### src/rtl/sad_accum.sv
// Streaming sum-of-absolute-differences: registers |aIn-bIn| per accepted pair and sums CNT of them.
// Define SAD_SIGNED_EN to treat aIn/bIn as two's-complement; otherwise they are unsigned.
`timescale 1ns/1ps

module sad_accum #(
    parameter int N     = 8,
    parameter int CNT   = 16,
    parameter int ACC_W = N + $clog2(CNT) + 1
) (
    input  logic             clk,
    input  logic             rst,
    input  logic             in_valid,
    output logic             in_ready,
    input  logic [N-1:0]     aIn,
    input  logic [N-1:0]     bIn,
    output logic             out_valid,
    input  logic             out_ready,
    output logic [ACC_W-1:0] out,
    output logic             busy
);

    localparam int CNT_W = (CNT > 1) ? $clog2(CNT) : 1;
    localparam logic [CNT_W-1:0] LAST = CNT_W'(CNT - 1);

    typedef enum logic [1:0] {ST_ACC, ST_DRAIN, ST_HOLD} state_t;

    state_t             r_state;
    logic [CNT_W-1:0]   r_cnt;
    logic [N-1:0]       r_diff;
    logic               r_diff_v;
    logic [ACC_W-1:0]   r_acc;
    logic               r_in_ready;
    logic               r_out_valid;
    logic [N-1:0]       w_absdiff;
    logic [ACC_W-1:0]   w_acc_sum;

`ifdef SAD_SIGNED_EN
    // One extra bit holds any signed difference; its magnitude still fits N bits.
    logic signed [N:0] w_sdiff;
    assign w_sdiff   = $signed({aIn[N-1], aIn}) - $signed({bIn[N-1], bIn});
    assign w_absdiff = w_sdiff[N] ? N'(-w_sdiff) : N'(w_sdiff);
`else
    assign w_absdiff = (aIn >= bIn) ? (aIn - bIn) : (bIn - aIn);
`endif

    assign w_acc_sum = r_acc + ACC_W'(r_diff);

    // NOTE: all state below uses non-blocking assignments so every register samples pre-edge values.
    always_ff @(posedge clk) begin
        if (rst) begin
            r_state     <= ST_ACC;
            r_cnt       <= '0;
            r_diff      <= '0;
            r_diff_v    <= 1'b0;
            r_acc       <= '0;
            r_in_ready  <= 1'b1;
            r_out_valid <= 1'b0;
        end else begin
            case (r_state)
                ST_ACC: begin
                    r_diff_v <= in_valid;
                    if (in_valid) r_diff <= w_absdiff;
                    if (r_diff_v) r_acc <= w_acc_sum;
                    if (in_valid) begin
                        if (r_cnt == LAST) begin
                            r_cnt      <= '0;
                            r_state    <= ST_DRAIN;
                            r_in_ready <= 1'b0;
                        end else begin
                            r_cnt <= r_cnt + 1'b1;
                        end
                    end
                end
                ST_DRAIN: begin
                    // The last difference is still in r_diff; fold it in before presenting.
                    r_acc       <= w_acc_sum;
                    r_diff_v    <= 1'b0;
                    r_state     <= ST_HOLD;
                    r_out_valid <= 1'b1;
                end
                ST_HOLD: begin
                    if (out_ready) begin
                        r_acc       <= '0;
                        r_state     <= ST_ACC;
                        r_out_valid <= 1'b0;
                        r_in_ready  <= 1'b1;
                    end
                end
                default: begin
                    r_state     <= ST_ACC;
                    r_in_ready  <= 1'b1;
                    r_out_valid <= 1'b0;
                end
            endcase
        end
    end

    assign in_ready  = r_in_ready;
    assign out_valid = r_out_valid;
    assign out       = r_acc;
    assign busy      = (r_state != ST_ACC) || (r_cnt != '0) || r_diff_v;

endmodule

### config.mk
export PLATFORM = asap7
export DESIGN_NAME = sad_accum
export DESIGN_NICKNAME = d
export VERILOG_FILES = /design/src/rtl/sad_accum.sv
export SDC_FILE = /design/constraint.sdc
export NUM_CORES = 1
export LEC_CHECK = 0
export BUFFER_PORTS_ARGS = -buffer_cell BUFx2_ASAP7_75t_R
export CAP_MARGIN = 15
export CELL_PAD_IN_SITES_DETAIL_PLACEMENT = 0
export CELL_PAD_IN_SITES_GLOBAL_PLACEMENT = 1
export CORE_ASPECT_RATIO = 0.5
export CORE_UTILIZATION = 50
export CORNER = WC
export DETAILED_ROUTE_END_ITERATION = 7
export GPL_TIMING_DRIVEN = 0
export PLACE_DENSITY_LB_ADDON = 0.1
export SYNTH_ARGS = -nofsm -noshare
export SYNTH_HDL_FRONTEND = slang
export SYNTH_SLANG_ARGS = --single-unit
### constraint.sdc
# times in ps, capacitances in fF
create_clock -name clk -period 1320 [get_ports clk]
set_input_delay 264 -clock clk [delete_from_list [all_inputs] [get_ports clk]]
set_output_delay 264 -clock clk [all_outputs]
set_load 2 [all_outputs]
======== After elaboration in Yosys (flattened, before gate mapping) ========
Cells that the tools add are included.
word-level totals
  flip-flop bits (word level) ............. 30
  input port bits ......................... 20
  word-level logic and storage cells ...... 49
operators by class
  add/subtract/negate cells ............... 4
  order comparisons ....................... 1
  eq/ne operators ......................... 7
  mux-type cells .......................... 16
  bitwise operators ....................... 2
  reduce and logical (&&, ||, !) cells .... 12
operators with widths
  cell                                           count
  case mux 13 bit (3 select lines)               1
  2-to-1 mux 13 bit                              2
  subtractor 8 bit                               2
  adder 13 x 8 -> 13 bit                         1
  greater-or-equal comparator 8 bit              1
  2-to-1 mux 8 bit                               1
  != test 2 bit, second input constant           4
  2-to-1 mux 2 bit                               3
  case mux 1 bit (3 select lines)                2
  case mux 2 bit (3 select lines)                1
  AND reduction 3 bit                            2
  adder 4 x 1 -> 4 bit, second input constant    1
  == test 4 bit, second input constant           1
  2-to-1 mux 1 bit                               4
  2-to-1 mux 4 bit                               1
  AND reduction 2 bit                            2
  AND reduction 4 bit                            1
  nonzero test 2 bit                             2
  nonzero test 4 bit                             1
  nonzero test 3 bit                             1
  == test 2 x 1 -> 1 bit, second input constant  1
  == test 2 bit, second input constant           1
  logical NOT 2 bit                              1
  logical OR 1 bit                               2
  other kinds (2)                                3

======== Logic depth before layout (Yosys ltp) ========
Gate-level depths: netlist (run 1).
  depth after elaboration ................. 4
  gate-level depth with buffers ........... 10
  mapped depth without buffers ............ 9

======== Worst setup path before layout (run 1) ========
Ideal clock, no wire load.
  path kind ............................... input to register
  from .................................... input port aIn[3]
  to ...................................... register r_diff[3]
  setup time .............................. 7.9 ps
  data arrival time ....................... 637.3 ps
  slack ................................... 674.7 ps
  stages .................................. 9
  buffers on the path ..................... 2
  path through ............................ BUFx4f -> XNOR2x1 -> AND4x1 -> OA211x2 -> OA21x2 -> OR3x1 -> AO21x1 -> OA211x2 -> BUFx6f
on the way
  cells in the longest elaborated chain, start to end .. 2
  elaborated cells on any way between the ends .. 4
  classes of those cells .................. 2 x add/sub; 1 x order compare; 1 x mux
ends and longest elaborated chain
  item                                                                   RTL line  RTL
  start: declaration                                                     14        input logic [N-1:0] aIn,
  subtractor 8 bit or greater-or-equal comparator 8 bit (tied branches)  43        assign w_absdiff = (aIn >= bIn) ? (aIn - bIn) : (bIn - aIn);
  2-to-1 mux 8 bit *                                                     43
  end signal: assignment                                                 62        if (in_valid) r_diff <= w_absdiff;
  end: declaration                                                       29        logic [N-1:0] r_diff;
Every way passes the cells marked *; elsewhere a longest branch is shown, timed or not.
A chain may end at the register's enable or synchronous reset.

======== Final worst setup path (run 1) ========
  from .................................... register r_state[0]
  to ...................................... output port busy
on the way
  cells in the longest elaborated chain, start to end .. 3
ends and longest elaborated chain
  item                           RTL line  RTL
  start: declaration             27        state_t r_state;
  start signal: assignment       51        r_state <= ST_ACC;
  start signal: assignment       67        r_state <= ST_DRAIN;
  start signal: assignment       78        r_state <= ST_HOLD;
  nonzero test 2 bit             101       assign busy = (r_state != ST_ACC) || (r_cnt != '0) || r_diff_v;
  logical OR 1 bit (2 in a row)  101
  end: declaration               19        output logic busy
No other way between the ends.

==> impl_metrics.ini, run 1 <==
[outcome]
status = finished, final reports clean

[worst_hold_path]
min_to = in_ready
hold_path_depth = 2
hp-start = in_ready
hold_path.class = flop to flop

[timing]
drv_slew = 0
period_needed_ps = 607
timing.fmax_mhz = 1650
timing.slew.headroom_pct = 68.8
hold_violations = 0
tightest_slew_ps = 99.7
setup_viol = 0
finalCritPeriodShare_pct = 46.0
rsz0062_at_grt = false
clock-skew-final_ps = 4.99
tns_ps = 0

[grt]
grt_max_degree = 11
overflow = 0
grt_pass1_vias = 2532
grtUsageTotal_pct = 7.20
grt_pass1_wl_mm = 1.09

[worst_setup_path]
cp.required_ps = 1056
worstSetupPathType = flop to output port
cp_max_fo = 7
critical_path_arrival_ps = 343
r2r_slack_ps = 747
cp-end-kind = output port
startpoint_type = flop
ff2ff_path_depth = 10
reg2reg_from = r_diff[0]
r2r-end = out[10]

[synthesis]
yosysUniqueCellTypes = 40
syn_area_um2 = 36.6
syn-mean-instance-area_um2 = 0.122
synth-xor-area-share_pct = 7.61
ys_ff_latch = 30
synth-simple-area-share_pct = 25.9
yosysSeqAreaShare_pct = 23.9
synth_comb_area_leader = compound AO/OA/AOI/OAI gates
syn-num-nets = 322
synthArstFlopShare_pct = 0
synth_fa_ha_area_share_pct = 4.86
synth_top_area_share_pct = 23.9
synthTopCellsByArea = DFFHQNx1 (24%), NAND2x1 (5.0%), OA21x2 (4.7%), MAJx2 (4.3%), OR3x1 (4.3%)
yosys_most_used_dff = DFFHQNx1
synth_compound_area_share_pct = 28.9
synth_area_leader_cell = DFFHQNx1
yosys_warnings = 1
synthCells = 301

[clock_tree]
cts_setup_buffers = 0
htreeDepth = 2
cts_tree = built
cts_sinks = 30
root_buffer = BUFx4
cts_made_buffers = 5
insertion_delay_ps = 79
cts_resized = 0
clockBufferDepth = 2
ctsHoldBuffers = 0
path_clk_slew_ps = 32

[layout]
drive_gt1_share_pct = 44.3
final_cell_mix = BUFx2 (39), INVx1 (33), DFFHQNx1 (30)
stdcell_area_um2 = 41.5
layout.nets = 361
n_fill_cell = 393
area_growth_pct = 13.3
layout_commonest_cell = BUFx2
antenna_cells = 0

[power_and_ir_drop]
combPwrFrac_pct = 27.9
p_sw_uw = 17.9
seq_power_share_pct = 37.1
swShare_pct = 27.6
irDropWorstVdd_v = 0.000623
internal-power_uw = 46.3
cellPowerDensity_mw_per_mm2 = 1560
power.share.clock_pct = 35.0
p_leak_nw = 527
finalPower_uw = 64.7

[floorplan]
die_area_um2 = 114
die-width_um = 14.1
start_util_pct = 51.2
die_y_um = 8.05
core-area_um2 = 71.5
rows = 22
ios = 36

[routing]
drt_iter0_drc = 61
wl_per_cell_um = 1.68
ant_nets = 0
drc = 0
drtPass1Iterations = 3
vias = 2658
vias_per_cell = 6.90
drt_wl_total_um = 647

[placement]
gp_congestion = 0.497
place_area_um2 = 40.2
dpl.hpwl_um = 536
numPortBuffers = 32

[flow_run]
maxCapViolCount = 0
[stage by stage]
step           std cells  hold WS [ps]  utilization (%)  setup WS [ps]
6_report             385           101             58.0            713
5_1_grt              385           105             58.0            703
4_1_cts              385           101             58.0            713
3_5_place_dp         377           101             56.2            633
3_3_place_gp         377           101             56.2            635
2_1_floorplan        301          98.7                -            675
[kinds of logic (layout without fill, tap and decap cells)]
kind of cell	count (synthesis)	in the layout
and+or+nand+nor	104	104
AOI/OAI and AO/OA	87	87
buffers and inverters	50	90
DFF	30	30
xor gates and xnor gates	17	17
adders and majority gates	13	13
[sequential cells by signal, summed over array words and instances (netlist names)]
name and cells:
out 13, out_valid 1, r_state 2, r_cnt 4, r_diff_v 1, r_diff 8, in_ready 1
[cells in the mapped netlist, types with 2 or more instances]
cell type / count
OAI21x1: 13
OR2x2: 13
AND4x1: 3
NOR3x1: 4
OA211x2: 12
XNOR2x1: 4
BUFx6f: 6
NOR2x1: 8
AOI211x1: 6
AO32x1: 2
MAJx2: 12
OA22x2: 2
OR3x1: 18
OA21x2: 17
AOI22x1: 2
DFFHQNx1: 30
NAND2x1: 21
XNOR2x2: 8
OA31x2: 2
AOI21x1: 6
AO21x1: 17
XOR2x2: 5
BUFx2: 7
AND3x1: 17
AND2x2: 17
INVx1: 33
OAI22x1: 2
AO31x2: 2
[worst max path at each step]
stage | startpoint | endpoint
6_report | r_state[0] | busy
5_1_grt | r_state[0] | busy
4_1_cts | r_state[0] | busy
3_5_place_dp | aIn[5] | r_diff[6]
3_3_place_gp | aIn[5] | r_diff[6]
2_1_floorplan | aIn[3] | r_diff[3]
[metal layers]
metal	GRT usage (%)	vias to the layer above	wire length [µm]
M5	1.97	0	17
M6	0	0	0
M7	0	-	0
M4	2.27	23	48
M3	13.7	102	297
M1	-	1109	-
M2	17.1	1424	283
[layout make-up]
cell class / count / area [µm²] / area share [%]
Clock buffer: 8 / 1.27 / 3.06
Inverter: 34 / 1.52 / 3.65
Sequential cell: 30 / 8.75 / 21.1
Multi-Input combinational cell: 221 / 24.6 / 59.4
Tap cell: 44 / 1.28 / 3.09
Timing Repair Buffer: 32 / 2.33 / 5.62
Buffer: 16 / 1.71 / 4.11
[power by group through the flow]
| stage | Clock (mW) | Combinational (mW) | Sequential, mW |
|---|---|---|---|
| floorplan | 0 | 0.0153 | 0.0245 |
| global placement | 0 | 0.0179 | 0.0248 |
| detailed placement | 0 | 0.0181 | 0.0248 |
| CTS | 0.0227 | 0.0181 | 0.0240 |
| global route | 0.0233 | 0.0189 | 0.0241 |
| finish | 0.0226 | 0.0181 | 0.0240 |
[critical path: stages (launching register included)]
cell,delay (ps)
DFFHQNx1,116
AND4x1,56
AND4x1,47
INVx1,13
BUFx2,32
Power figures use the tool's default switching activity.
==> inputs of run 2 (changes only) <==
CORE_UTILIZATION = 42   (was 50)
clock period = 520 ps   (was 1320 ps; I/O delays follow)
==> run 2 against run 1 <==
  * Die area up 15%
  * Cell count up 4.9%
  * Clock-buffer cell count unchanged
  * Clock power up 89%
  * Sequential share of layout area down 0.44 points
  * Non-clock buffer count up 15
  * Clock skew down 0.59 ps
  * Combinational power rose to 2.7 times the previous value
  * Largest cell class unchanged
  * Highest routed layer unchanged
==> impl_metrics.ini, run 2 (same netlist as run 1, synthesis figures left out) <==
[clock_tree]
root_buffer = BUFx4
insertion_delay_ps = 78
ctsHoldBuffers = 0
cts_made_buffers = 5
htreeDepth = 2
cts_sinks = 30
path_clk_slew_ps = 31
clockBufferDepth = 2
cts_tree = built

[placement]
numPortBuffers = 32
place_area_um2 = 40.4
dpl.hpwl_um = 546
gp_congestion = 0.496
dp_worst_setup_slack_ps = -53.9
dp_cells = 381

[worst_setup_path]
r2r_slack_ps = 2
r2r-end = out[9]
crit_path_top_delay_cell = DFFHQNx1
startpoint_type = flop
cp_cell_sequence = NOR2x1 -> FAx1 -> MAJx2 -> OA221x2 -> OR3x1 -> OA211x2 -> OR3x1 -> XNOR2x2 -> AND2x2
worstSetupPathType = flop to flop
cp.required_ps = 581
reg2reg_from = out[0]
crit_top_cell = OR3x1
cp-end-kind = flop
ff2ff_path_depth = 9
critical_path_arrival_ps = 579
cp_max_fo = 3
max_stage_delay_ps = 90

[worst_hold_path]
min_to = r_state[0]
hold_path.class = primary input to flop
hp-start = rst
hold_path_depth = 3

[layout]
post-route-util_pct = 49.6
fin_cells = 404
n_fill_cell = 481
layout.nets = 376
area_growth_pct = 15.7
stdcell_area_um2 = 42.4
final_cell_mix = BUFx2 (54), INVx1 (32), DFFHQNx1 (30)
drive_gt1_share_pct = 46.9
largest_reg_flops = 13
layout_commonest_cell = BUFx2
antenna_cells = 0

[floorplan]
core-area_um2 = 85.4
ios = 36
start_util_pct = 42.9
rows = 24
die_area_um2 = 131
die-width_um = 15.2
die_y_um = 8.60

[timing]
finalCritPeriodShare_pct = 99.6
timing.slew.headroom_pct = 67.7
period_needed_ps = 518
tightest_slew_ps = 103
worst_slack_ps = 2.27
hold_violations = 0
timing.fmax_mhz = 1930
clock-skew-final_ps = 4.40
rsz0062_at_grt = true
drv_slew = 0
setup_viol = 0

[routing]
drtPass1Iterations = 2
ant_nets = 0
vias_per_cell = 6.65
vias = 2685
drt_iter0_drc = 32
drc = 0
wl_per_cell_um = 1.70
drt_wl_total_um = 686

[flow_run]
maxCapViolCount = 0

[power_and_ir_drop]
cellPowerDensity_mw_per_mm2 = 3560
finalPower_uw = 151
irDropWorstVdd_v = 0.000988
p_leak_nw = 537

[grt]
grt_pass1_vias = 2493
grt_pass1_wl_mm = 1.11
grt_max_degree = 11
overflow = 0
grtUsageTotal_pct = 6.52

[outcome]
status = finished, final reports clean
-- run 2: final cells by class --
cell class / count / area [µm²] / share of cell area (%)
Buffer: 15 / 1.63 / 3.85
Tap cell: 48 / 1.40 / 3.30
Inverter: 34 / 1.53 / 3.61
Timing Repair Buffer: 48 / 3.51 / 8.29
Sequential cell: 30 / 8.75 / 20.6
Multi-Input combinational cell: 221 / 24.6 / 58.2
Clock buffer: 8 / 0.904 / 2.13
-- run 2: timing repair --
action,4_1_cts,5_1_grt
resized for setup,1,0
pin swaps,8,4
endpoints found under the setup margin,3,4
setup buffers,6,10
-- run 2: through the flow --
step	hold WS [ps]	setup TNS (ps)
finish	70.2	0
global route	69.3	-23.9
CTS	68.6	-13.9
detailed placement	102	-113
global placement	101	-101
floorplan	98.7	-43.0
-- run 2: routing by layer --
| layer | part of all wire [%] | wire [µm] | vias to the layer above | global-route usage [%] |
|---|---|---|---|---|
| M5 | 3.4 | 23 | 0 | 2.06 |
| M2 | 45 | 307 | 1417 | 15.6 |
| M1 | - | - | 1142 | - |
| M7 | 0 | 0 | - | 0 |
| M6 | 0 | 0 | 0 | 0 |
| M4 | 7.1 | 49 | 23 | 2.23 |
| M3 | 44 | 305 | 103 | 11.8 |
-- run 2: worst max-delay path: cells and delay by family, from the launching register on --
family,cells,cell delay [ps]
xor+xnor,1,49
flops,1,90
fa+ha+maj,2,94
compound gates,2,109
simple gates,4,159
-- run 2: power breakdown --
group | internal [mW] | switching, mW
clock network | 0.0240 | 0.0188
registers | 0.0570 | 0.00304
logic | 0.0246 | 0.0229
total | 0.106 | 0.0448
-- run 2: how the worst max path moves through the flow --
stage	startpoint	end	slack [ps]	cells after the start
final	out[0]	out[9]	2	9
after global routing	out[0]	out[9]	-13	9
after CTS	out[0]	out[9]	-8	9
after detailed placement	r_diff[0]	out[10]	-54	10
after global placement	r_diff[0]	out[10]	-48	10
after floorplan	r_diff[0]	out[10]	-26	10
==> inputs of run 3 (changes only) <==
ABC_AREA = 1   (was unset)
CORE_ASPECT_RATIO = unset   (was 0.5)
CORE_UTILIZATION = 41   (was 42)
==> run 3 against run 2 <==
  * Sequential power is 2% lower
  * Clock-buffer cell count is 2 lower
  * First-iteration DRC count rose by 38%
  * Power down 6.7%
  * Clock skew grew 3.2 ps
  * Wire length decreased by 3.2%
  * Flip-flop and latch count did not move
  * Combinational power grew 7.9%
  * Critical path depth stayed put
  * Setup slack gained 60 ps
  * Largest power group unchanged
==> impl_metrics.ini, run 3 <==
[power_and_ir_drop]
cellPowerDensity_mw_per_mm2 = 3130
p_leak_nw = 493
p_sw_uw = 52.2
power.share.clock_pct = 21.3
irDropWorstVdd_v = 0.00100
seq_power_share_pct = 41.9
combPwrFrac_pct = 36.8
finalPower_uw = 141
internal-power_uw = 88.0
swShare_pct = 37.1

[clock_tree]
insertion_delay_ps = 77
ctsHoldBuffers = 0
cts_resized = 0
htreeDepth = 2
cts_sinks = 30
root_buffer = BUFx2
clockBufferDepth = 2
cts_made_buffers = 5
cts_tree = built
path_clk_slew_ps = 46
cts_setup_buffers = 0

[routing]
ant_nets = 0
wl_m2_um = 271
wl_per_cell_um = 1.39
drtPass1Iterations = 2
drt_iter0_drc = 44
route.m3.wl_um = 333
dr_wl_m4_um = 35
drc = 0
drt_wl_total_um = 664
top_layer = M5
vias_per_cell = 5.86
vias = 2809

[grt]
overflow = 0
grt_pass1_wl_mm = 1.18
grtUsageTotal_pct = 6.49
grt_pass1_vias = 2864
grt_max_degree = 11

[worst_setup_path]
critical_path_arrival_ps = 513
cp.required_ps = 575
worstSetupPathType = flop to flop
max_stage_delay_ps = 117
cp_max_fo = 10
crit_path_top_delay_cell = DFFHQNx1
cp_cell_sequence = INVx1 -> OA21x2 -> NOR2x1 -> BUFx2 -> AND2x2 -> INVx1 -> NOR2x1 -> OAI21x1 -> AOI21x1
ff2ff_path_depth = 9
cp-end-kind = flop
startpoint_type = flop

[synthesis]
synthTopCellsByArea = DFFHQNx1 (22%), AOI21x1 (15%), NAND2x1 (12%), NOR2x1 (8.8%), INVx1 (7.3%)
synthArstFlopShare_pct = 0
ys_ff_latch = 30
yosys_most_used_dff = DFFHQNx1
syn-num-nets = 386
synth_top_area_share_pct = 22.0
yosys_warnings = 1
synth_area_leader_cell = DFFHQNx1
yosysUniqueCellTypes = 26
synthTopCellsByCount = INVx1 (66), NAND2x1 (54), AOI21x1 (51)
yosysSeqAreaShare_pct = 22.0
syn-mean-instance-area_um2 = 0.109
syn_area_um2 = 39.7
yosysMostFrequentCell = INVx1
synthCells = 365

[placement]
dp_cells = 472
numPortBuffers = 35
gp_congestion = 0.504
place_area_um2 = 44.4
dpl.hpwl_um = 581
dp_worst_setup_slack_ps = 35.0

[floorplan]
rows = 36
die-width_um = 11.8
die_area_um2 = 140
die_y_um = 11.8
core-area_um2 = 95.0
start_util_pct = 41.8
ios = 36

[layout]
final_cell_mix = INVx1 (66), NAND2x1 (54), AOI21x1 (51)
area_growth_pct = 13.1
fin_cells = 479
layout.nets = 428
drive_gt1_share_pct = 24.8
post-route-util_pct = 47.3
layout_commonest_cell = INVx1
largest_reg_flops = 13
stdcell_area_um2 = 44.9
antenna_cells = 0

[timing]
rsz0062_at_grt = false
tns_ps = 0
hold_ws_ps = 63.0
hold_violations = 0
period_needed_ps = 457
timing.slew.headroom_pct = 65.1
setup_viol = 0
drv_slew = 0
timing.fmax_mhz = 2190
clock-skew-final_ps = 7.57
finalCritPeriodShare_pct = 88.0
tightest_slew_ps = 112
worst_slack_ps = 62.6

[outcome]
status = finished, final reports clean

[worst_hold_path]
hold_path_depth = 3
hold_path.class = primary input to flop

[flow_run]
maxCapViolCount = 0
## run 3: cell count changes after synthesis, moves of 11 or more
cell,change
NAND2x1,+33
OR3x1,-16
NOR2x1,+32
INVx1,+33
AOI21x1,+45
OAI21x1,+11
## run 3: path summary, 6_finish.rpt
| path | from | end | slack, ps |
|---|---|---|---|
| setup reg to reg | r_state[1] | out[7] | 63 |
| setup / recovery | r_state[1] | out[7] | 63 |
| hold reg to reg | out[9] | out[9] | 86 |
| hold / removal | rst | r_diff[1] | 63 |
## run 3: layout make-up
cell class	count	area, µm²
Fill cell	572	50.1
Timing Repair Buffer	35	2.55
Multi-Input combinational cell	259	27.4
Tap cell	72	2.10
Sequential cell	30	8.75
Clock buffer	6	0.481
Inverter	69	3.08
Clock inverter	1	0.0729
Buffer	7	0.539
## run 3: per-layer routing
| metal | up-vias | track usage (%) |
|---|---|---|
| M1 | 1233 | - |
| M2 | 1479 | 14.1 |
| M3 | 76 | 13.4 |
| M4 | 21 | 1.95 |
| M5 | 0 | 2.05 |
| M6 | 0 | 0 |
| M7 | - | 0 |
## run 3: logic make-up (layout without fill, tap and decap cells)
kind of cell,Yosys count,after routing,share of synthesized area (%)
AND/OR/NAND/NOR,136,136,32.3
AO/OA/AOI/OAI,104,104,29.1
XOR/XNOR,15,15,6.06
adder cells (fa/ha/maj),4,4,1.50
buffers and inverters,76,118,9.10
flip-flops,30,30,22.0
## run 3: worst max-delay path: cells and delay by family (launching register included)
kind                   cells  cell delay (ps)
AND/OR/NAND/NOR            3              110
buffers and inverters      3              133
flip-flops                 1              117
AO/OA/AOI/OAI              3               74
## run 3: power groups by stage
stage          registers (mW)  logic [mW]  clock network [mW]
4_1_cts                0.0590      0.0524              0.0307
3_5_place_dp           0.0613      0.0524                   0
3_3_place_gp           0.0612      0.0520                   0
2_1_floorplan          0.0609      0.0437                   0
6_report               0.0590      0.0518              0.0300
5_1_grt                0.0592      0.0552              0.0329
